File: src/rtl/uart_note_sequencer_pkg.sv
// Shared constants for the note sequencer: FSM encoding and the pitch
// half-period table (clocks at 25 MHz, C4 at index 0 up to D#5 at 15).
package uart_note_sequencer_pkg;

    localparam int CLK_HZ = 25_000_000;

    localparam logic [1:0] ST_IDLE  = 2'd0;
    localparam logic [1:0] ST_FETCH = 2'd1;
    localparam logic [1:0] ST_PLAY  = 2'd2;

    localparam int HALF_W = 16;
    typedef logic [HALF_W-1:0] half_t;

    // Index 0 is never played: pitch 0 means rest.
    function automatic half_t pitch_half(input logic [3:0] idx);
        case (idx)
            4'd0:    return 16'd47778;
            4'd1:    return 16'd45097;
            4'd2:    return 16'd42566;
            4'd3:    return 16'd40176;
            4'd4:    return 16'd37921;
            4'd5:    return 16'd35793;
            4'd6:    return 16'd33784;
            4'd7:    return 16'd31888;
            4'd8:    return 16'd30098;
            4'd9:    return 16'd28409;
            4'd10:   return 16'd26815;
            4'd11:   return 16'd25310;
            4'd12:   return 16'd23889;
            4'd13:   return 16'd22548;
            4'd14:   return 16'd21283;
            default: return 16'd20088;
        endcase
    endfunction

endpackage

File: src/rtl/uart_note_sequencer_ram.sv
// Note buffer: DEPTH x 8, one write port, registered read port.
module note_ram #(
    parameter  int DEPTH = 16,
    localparam int AW    = $clog2(DEPTH)
) (
    input  logic          clk,
    input  logic          wr_en,
    input  logic [AW-1:0] wr_addr,
    input  logic [7:0]    wr_data,
    input  logic [AW-1:0] rd_addr,
    output logic [7:0]    rd_data
);

    logic [7:0] mem [DEPTH];

    always_ff @(posedge clk) begin
        if (wr_en) begin
            mem[wr_addr] <= wr_data;
        end
        rd_data <= mem[rd_addr];
    end

endmodule

File: src/rtl/uart_note_sequencer.sv
// Note sequencer: buffers note bytes and plays them as a square wave,
// one-shot or looping, with manual stepping while idle.
module uart_note_sequencer
    import uart_note_sequencer_pkg::*;
#(
    parameter  int DEPTH       = 16,
    parameter  int NOTE_CLKS   = 6_250_000,
    parameter  int PITCH_SHIFT = 0,
    localparam int AW          = $clog2(DEPTH)
) (
    input  logic          i_Clk,
    input  logic          i_Rst_L,
    input  logic          i_Wr_DV,
    input  logic [7:0]    i_Wr_Byte,
    input  logic          i_Play,
    input  logic          i_Loop,
    input  logic          i_Step,
    input  logic          i_Clear,
    output logic          o_Tone,
    output logic [AW-1:0] o_Addr,
    output logic [7:0]    o_Note,
    output logic [AW:0]   o_Count,
    output logic          o_Full,
    output logic          o_Overflow,
    output logic          o_Busy,
    output logic          o_Done
);

    localparam int DW = $clog2(15 * NOTE_CLKS + 1);

    logic [1:0]    state, state_nxt;
    logic [AW-1:0] addr_nxt;
    logic [DW-1:0] dur_cnt, dur_load;
    half_t         half_cnt, half_fetch, half_play;
    logic [3:0]    note_pitch, dur_units;
    logic          last, wr_en;

    assign o_Full   = (o_Count == (AW+1)'(DEPTH));
    assign o_Busy   = (state != ST_IDLE);
    assign last     = ({1'b0, o_Addr} == o_Count - (AW+1)'(1));
    assign wr_en    = i_Rst_L && !i_Clear && i_Wr_DV && !o_Full;

    assign dur_units  = (o_Note[7:4] == 4'd0) ? 4'd1 : o_Note[7:4];
    assign dur_load   = DW'(dur_units) * DW'(NOTE_CLKS);
    assign half_fetch = pitch_half(o_Note[3:0]) >> PITCH_SHIFT;
    assign half_play  = pitch_half(note_pitch) >> PITCH_SHIFT;

    // Reads follow the next address so FETCH sees the note in one cycle.
    note_ram #(.DEPTH(DEPTH)) u_ram (
        .clk     (i_Clk),
        .wr_en   (wr_en),
        .wr_addr (o_Count[AW-1:0]),
        .wr_data (i_Wr_Byte),
        .rd_addr (addr_nxt),
        .rd_data (o_Note)
    );

    always_comb begin
        state_nxt = state;
        addr_nxt  = o_Addr;
        if (!i_Rst_L || i_Clear) begin
            state_nxt = ST_IDLE;
            addr_nxt  = '0;
        end else begin
            case (state)
                ST_IDLE: begin
                    if (i_Play && o_Count != '0) begin
                        state_nxt = ST_FETCH;
                        addr_nxt  = '0;
                    end else if (i_Step && o_Count != '0) begin
                        addr_nxt = last ? '0 : o_Addr + AW'(1);
                    end
                end
                ST_FETCH: begin
                    state_nxt = i_Play ? ST_PLAY : ST_IDLE;
                end
                ST_PLAY: begin
                    if (!i_Play) begin
                        state_nxt = ST_IDLE;
                    end else if (dur_cnt == DW'(1)) begin
                        if (!last) begin
                            state_nxt = ST_FETCH;
                            addr_nxt  = o_Addr + AW'(1);
                        end else if (i_Loop) begin
                            state_nxt = ST_FETCH;
                            addr_nxt  = '0;
                        end else begin
                            state_nxt = ST_IDLE;
                        end
                    end
                end
                default: state_nxt = ST_IDLE;
            endcase
        end
    end

    always_ff @(posedge i_Clk) begin
        if (!i_Rst_L) begin
            state      <= ST_IDLE;
            o_Addr     <= '0;
            o_Count    <= '0;
            o_Overflow <= 1'b0;
            o_Done     <= 1'b0;
            o_Tone     <= 1'b0;
            dur_cnt    <= '0;
            half_cnt   <= '0;
            note_pitch <= '0;
        end else begin
            state  <= state_nxt;
            o_Addr <= addr_nxt;
            o_Done <= 1'b0;
            if (i_Clear) begin
                o_Count    <= '0;
                o_Overflow <= 1'b0;
                o_Tone     <= 1'b0;
            end else begin
                if (i_Wr_DV) begin
                    if (o_Full) o_Overflow <= 1'b1;
                    else        o_Count    <= o_Count + (AW+1)'(1);
                end
                case (state)
                    ST_FETCH: begin
                        note_pitch <= o_Note[3:0];
                        dur_cnt    <= dur_load;
                        half_cnt   <= half_fetch;
                        o_Tone     <= 1'b0;
                    end
                    ST_PLAY: begin
                        if (state_nxt != ST_PLAY) begin
                            o_Tone <= 1'b0;
                            o_Done <= (state_nxt == ST_IDLE) && i_Play;
                        end else begin
                            dur_cnt <= dur_cnt - DW'(1);
                            if (note_pitch == 4'd0) begin
                                o_Tone <= 1'b0;
                            end else if (half_cnt == half_t'(1)) begin
                                o_Tone   <= ~o_Tone;
                                half_cnt <= half_play;
                            end else begin
                                half_cnt <= half_cnt - half_t'(1);
                            end
                        end
                    end
                    default: o_Tone <= 1'b0;
                endcase
            end
        end
    end

endmodule

File: config.mk
export PLATFORM = asap7
export DESIGN_NAME = uart_note_sequencer
export DESIGN_NICKNAME = d
export VERILOG_FILES = /design/src/rtl/uart_note_sequencer_pkg.sv /design/src/rtl/uart_note_sequencer_ram.sv /design/src/rtl/uart_note_sequencer.sv
export SDC_FILE = /design/constraint.sdc
export NUM_CORES = 1
export LEC_CHECK = 0
export BUFFER_PORTS_ARGS = -buffer_cell BUFx4_ASAP7_75t_R
export CORE_AREA = 1.2 1.2 19.9 20.1
export CORNER = BC
export CTS_BUF_LIST = BUFx4_ASAP7_75t_R BUFx8_ASAP7_75t_R BUFx16f_ASAP7_75t_R
export CTS_CLUSTER_DIAMETER = 40
export CTS_CLUSTER_SIZE = 16
export DETAILED_ROUTE_END_ITERATION = 10
export DIE_AREA = 0 0 21.1 21.3
export PLACE_DENSITY = 0.74
export REMOVE_ABC_BUFFERS = 1
export SYNTH_ARGS = -nofsm -noshare
export SYNTH_HDL_FRONTEND = slang
export SYNTH_SLANG_ARGS = --single-unit
File: constraint.sdc
# times in ps, capacitances in fF
create_clock -name i_Clk -period 370 [get_ports i_Clk]
set_input_delay 111 -clock i_Clk [delete_from_list [all_inputs] [get_ports i_Clk]]
set_output_delay 111 -clock i_Clk [all_outputs]
set_load 1 [all_outputs]
# Word level (Yosys, flattened, before mapping)
# Memories as Yosys holds them, arrays and structs flattened. A register that Yosys moved wholly into a read port is not among the register bits.
# Cells that the tools add are included.
# totals
register_bits	61
ram_bits	128
rom_bits	512
in_bits	15
elab_cells	86
memories	3
# memory_table
name	words	width	read_ports	rd_ports_with_merged_regs	wr	line	text
(no name shown)	16	16	1	1	0	uart_note_sequencer_pkg.sv:16	case (idx)
(no name shown)	16	16	1	0	0	uart_note_sequencer_pkg.sv:16	
u_ram.mem	16	8	1	1	1	uart_note_sequencer_ram.sv:14	logic [7:0] mem [DEPTH];
# classes
n_addsub	5
mul	1
n_eq_ne	9
muxes	28
bitwise_logic	6
reduce_logical	25
# op_table
operator	n
$pmux W27 S2	1
$mux W16	3
$mux W4	11
$pmux W16 S2	1
$eq A27 B1 Y1 const B	1
$mux W27	1
$sub A27 B1 Y27 const B	1
$mul A4 B19 Y23 const B	1
$eq A16 B1 Y1 const B	1
$sub A16 B1 Y16 const B	1
$mux W2	5
$logic_not A4 Y1	2
$pmux W4 S2	1
$logic_and A1 B1 Y1	6
$ne A2 B2 Y1 const B	3
$not A1 Y1	6
$pmux W2 S3	1
$reduce_and A2 Y1	3
$add A5 B1 Y5 const B	1
$eq A4 B5 Y1	1
$eq A5 B5 Y1 const B	1
$reduce_bool A5 Y1	1
$reduce_or A5 Y1	1
$sub A5 B1 Y5 const B	1
other kinds (12)	19

# Depth between registers and ports, before layout
# depth
depth_word	10
ltp_mapped	13
mapped_depth_nobuf	10

# By module
# From an unflattened synthesis, not the netlist that was laid out.
# unflattened
hier_cells	1395
area_unflattened_um2	177.118
# modules_own_cells
module	instances	cells_each	area_each_um2	seq_area_each_um2
note_ram	1	708	94.974	39.658
uart_note_sequencer	1	687	82.144	22.453

# Worst setup path before layout
# No wires, ideal clock.
# synth_timing
path_type	input to register
from	input port i_Play
to	register u_ram.rd_data[2] (read register of u_ram.mem)
arrival_time_ps	322.1
t_required_ps	354.6
slack_ps	32.6
cell_stages	12
path_buffers	3
path_cell_list	AND4x1 AND4x1 BUFx3 NAND3x1 OA221x2 AO21x1 BUFx6f INVx5 BUFx6f OA211x2 OR4x1 AND4x2
# synth_via
elab_chain_cells	4
# synth_rtl
item	line	text
from (decl)	uart_note_sequencer.sv:15	input logic i_Play,
$logic_and A1 B1 Y1	uart_note_sequencer.sv:67	if (i_Play && o_Count != '0) begin
$mux W4	uart_note_sequencer.sv:67	
$pmux W4 S2 (*)	uart_note_sequencer.sv:65	case (state)
$mux W4 (*)	uart_note_sequencer.sv:61	if (!i_Rst_L || i_Clear) begin
to (decl)	uart_note_sequencer_ram.sv:11	output logic [7:0] rd_data
# Every way passes the cells marked *; elsewhere a longest branch is shown, timed or not.
# A chain may end at the register's enable or synchronous reset.

# Worst setup path in the final report
# layout_timing
from	register o_Count[2]
to	register u_ram.rd_data[2] (read register of u_ram.mem)
# layout_via
elab_chain_cells	7
# layout_rtl
item	line	text
from (decl)	uart_note_sequencer.sv:22	output logic [AW:0] o_Count,
from (signal assigned)	uart_note_sequencer.sv:119	else o_Count <= o_Count + (AW+1)'(1);
$sub A5 B1 Y5	uart_note_sequencer.sv:40	assign last = ({1'b0, o_Addr} == o_Count - (AW+1)'(1));
$eq A4 B5 Y1	uart_note_sequencer.sv:40	
$mux W4, on equally long branches	uart_note_sequencer.sv:81, uart_note_sequencer.sv:71	
$mux W4, on equally long branches	uart_note_sequencer.sv:80, uart_note_sequencer.sv:70	
$mux W4, on equally long branches	uart_note_sequencer.sv:78, uart_note_sequencer.sv:67	
$pmux W4 S2 (*)	uart_note_sequencer.sv:65	
$mux W4 (*)	uart_note_sequencer.sv:61	
# Marked as above.

==> results.sh <==
export IMPL_status="finished clean"
export IMPL_synth_cells=1403
export IMPL_finish_net_count=1396
export IMPL_post_cts_setup_buffer_count=0
export IMPL_cellPowerDensity_mw_per_mm2=9740
export IMPL_ctsResizeCount=0
export IMPL_synthFlopType="DFFHQNx1"
export IMPL_ys_warn_count=1
export IMPL_multiInputGateArea_sq_um=99.3
export IMPL_cts_hold_buf=0
export IMPL_dieArea_sq_um=449
export IMPL_drt_total_wl_mm=3.65
export IMPL_ctsRootBufferMaster="BUFx4"
export IMPL_p_leak_uw=0.122
export IMPL_dpl_hpwl_mm=2.43
export IMPL_gr_total_overflow=0
export IMPL_stdcell_count=1519
export IMPL_grt_start_max_net_pins=43
export IMPL_die_y_um=21.3
export IMPL_post_drt_wl_per_cell_um=2.40
export IMPL_crit_type="reg -> reg"
export IMPL_drt_pass1_iter_count=4
export IMPL_crit_fanout=33
export IMPL_min_period_over_period=0.972
export IMPL_crit_required_ps=436
export IMPL_fmax_mhz=2780
export IMPL_relSlewSlack=0.615
export IMPL_core_sq_um=347
export IMPL_vias=12400
export IMPL_fin_worst_hold_slack_ps=43.9
export IMPL_dp_cells=1500
export IMPL_tns_ps=0
export IMPL_final_core_util=0.522
export IMPL_via_per_inst=8.18
export IMPL_first_iter_violations=284
export IMPL_cp_end_kind="flip-flop"
export IMPL_regArea_sq_um=62.1
export IMPL_avgSynthCellArea_sq_um=0.125
export IMPL_first_global_vias=11000
export IMPL_cts_clk_slew_worst_paths_ps=15
export IMPL_setup_viol=0
export IMPL_clk_latency_ps=69
export IMPL_num_io_pins=37
export IMPL_setup_worst_path_start_class="flip-flop"
export IMPL_antennaDiodeCount=0
export IMPL_syn_area_sq_um=176
export IMPL_grt_pass1_wl_mm=5.72
export IMPL_start_util=0.506
export IMPL_rsz0062_at_grt="no"
export IMPL_cts_made_buffers=17
export IMPL_synthArstFlopShare=0
export IMPL_area_growth_pct=3.17
export IMPL_synth_seq_cells=213
export IMPL_setup_slack_ps=10.2
export IMPL_ir_drop_uv=3240
export IMPL_postRouteAntennaNets=0
export IMPL_track_usage=0.0947
export IMPL_drc=0
export IMPL_place_gp_congestion=0.571
export IMPL_finalClockSkew_ps=4.58
export IMPL_holdCritPathClass="reg -> reg"
export IMPL_drv_slew=0
export IMPL_pre_cts_slack_ps=-3.55
export IMPL_cts_path_max_buffers=3
export IMPL_cts_num_sinks=213
export IMPL_rows=69
export IMPL_io_buffer_count=36
export IMPL_htree_levels=1
export IMPL_crit_arrival_ps=426
export IMPL_post_route_min_period_ps=360
export IMPL_finalHoldViolations=0
export IMPL_cap_violations=0
export IMPL_fillers=1742
export IMPL_drive_gt1_frac=0.282
export IMPL_cts_tree="done"
export IMPL_worst_pin_slew_ps=123
export IMPL_synth_distinct_cells=45
export IMPL_synth_seq_area_share=0.354
export IMPL_die_width_um=21.1
==> power breakdown <==
part           internal [uW]  switching [uW]  total [uW]
combinational            178             151         330
sequential               914            45.8         960
clock                    196             281         476
==> metrics by stage <==
stage                     power [uW]  area (sq um)
after detailed placement        1320           178
after global placement          1320           178
final                           1770           181
after global routing            1810           181
after CTS                       1770           181
after floorplan                 1250           166
==> sequential cells by signal, indices dropped and copies added (netlist names) <==
| name | flops |
|---|---|
| state | 2 |
| half_play | 16 |
| o_Overflow | 1 |
| o_Count | 5 |
| dur_cnt | 27 |
| o_Tone | 1 |
| half_cnt | 16 |
| u_ram.mem | 128 |
| u_ram.rd_data | 8 |
| note_pitch | 4 |
| o_Done | 1 |
| o_Addr | 4 |
==> synth_stat cells (7+ instances only) <==
cell type	instances	area, sq um
BUFx3	8	0.700
OR4x1	36	3.67
NOR2x1	134	11.7
AND2x2	73	6.39
XOR2x2	14	2.25
AND3x1	64	5.60
OR2x2	11	0.962
BUFx2	110	8.02
OAI21x1	16	1.87
AND4x1	34	3.47
AO21x1	196	17.1
AOI211x1	7	1.22
NAND2x1	93	8.14
AND5x1	10	1.17
AOI221x1	32	6.53
AOI21x1	17	1.98
OA21x2	76	7.76
DFFHQNx1	213	62.1
OA211x2	72	8.40
INVx1	90	3.94
OR3x1	24	2.10
XNOR2x2	15	2.41
==> area by class of cell <==
class / count / share of cell area
Inverter: 95 / 0.0236
Tap cell: 138 / 0.0222
Clock inverter: 2 / 0.00217
Clock buffer: 17 / 0.0152
Sequential cell: 213 / 0.343
Timing Repair Buffer: 85 / 0.0462
Multi-Input combinational cell: 969 / 0.548
==> critical path, stage by stage, from the launching register on <==
cell	delay, ps
DFFHQNx1	72
INVx2	21
AND2x2	21
OA211x2	27
OAI21x1	25
AOI211x1	24
BUFx3	39
NAND2x1	26
BUFx6f	22
AOI221x1	17
OR4x1	30
AND4x2	15
==> worst paths after layout <==
kind                                  from                  endpoint  slack (ps)  depth (start not counted)
setup / recovery   o_Count[2]$_SDFFE_PP0P_  u_ram.rd_data[2]$_DFF_P_          10                         11
hold / removal    dur_cnt[21]$_SDFFE_PN0P_  dur_cnt[21]$_SDFFE_PN0P_          44                          1
setup reg to reg   o_Count[2]$_SDFFE_PP0P_  u_ram.rd_data[2]$_DFF_P_          10                         11
hold reg to reg   dur_cnt[21]$_SDFFE_PN0P_  dur_cnt[21]$_SDFFE_PN0P_          44                          1
==> cells in the final DEF, fill, tap and decap left out, types with 4 or more instances in the layout <==
master	count
AND3x1	64
INVx2	4
INVx1	90
OAI22x1	6
AND5x1	10
OA21x2	76
BUFx8	14
XNOR2x2	15
AO21x1	196
AO32x1	6
MAJx2	5
AOI211x1	7
AOI221x1	32
BUFx4	39
DFFHQNx1	213
BUFx3	42
XOR2x2	14
AO221x1	6
NOR2x1	134
NAND2x1	93
AND2x2	73
BUFx6f	7
OAI21x1	16
OR4x1	36
OR3x1	24
OR2x2	11
AOI21x1	17
OA211x2	72
AND4x1	34
AND4x2	4
==> per-layer routing <==
metal	vias to the layer above	share of wire	wire length [um]	GRT usage
M1	4857	-	-	-
M2	6792	0.40	1470	0.242
M3	735	0.48	1750	0.189
M4	46	0.10	369	0.0130
M5	0	0.017	63	0.0137
M6	0	0	0	0
M7	-	0	0	0
==> cells by family (layout without fill, tap and decap cells) <==
kind of cell / after synthesis / in the layout / share of synthesized area
xor+xnor: 29 / 29 / 0.0265
fa+ha+maj: 5 / 5 / 0.00373
compound gates: 446 / 446 / 0.281
buf+inv: 221 / 199 / 0.0811
simple gates: 489 / 489 / 0.254
flops: 213 / 213 / 0.354
(Power assumes the default switching activity.)
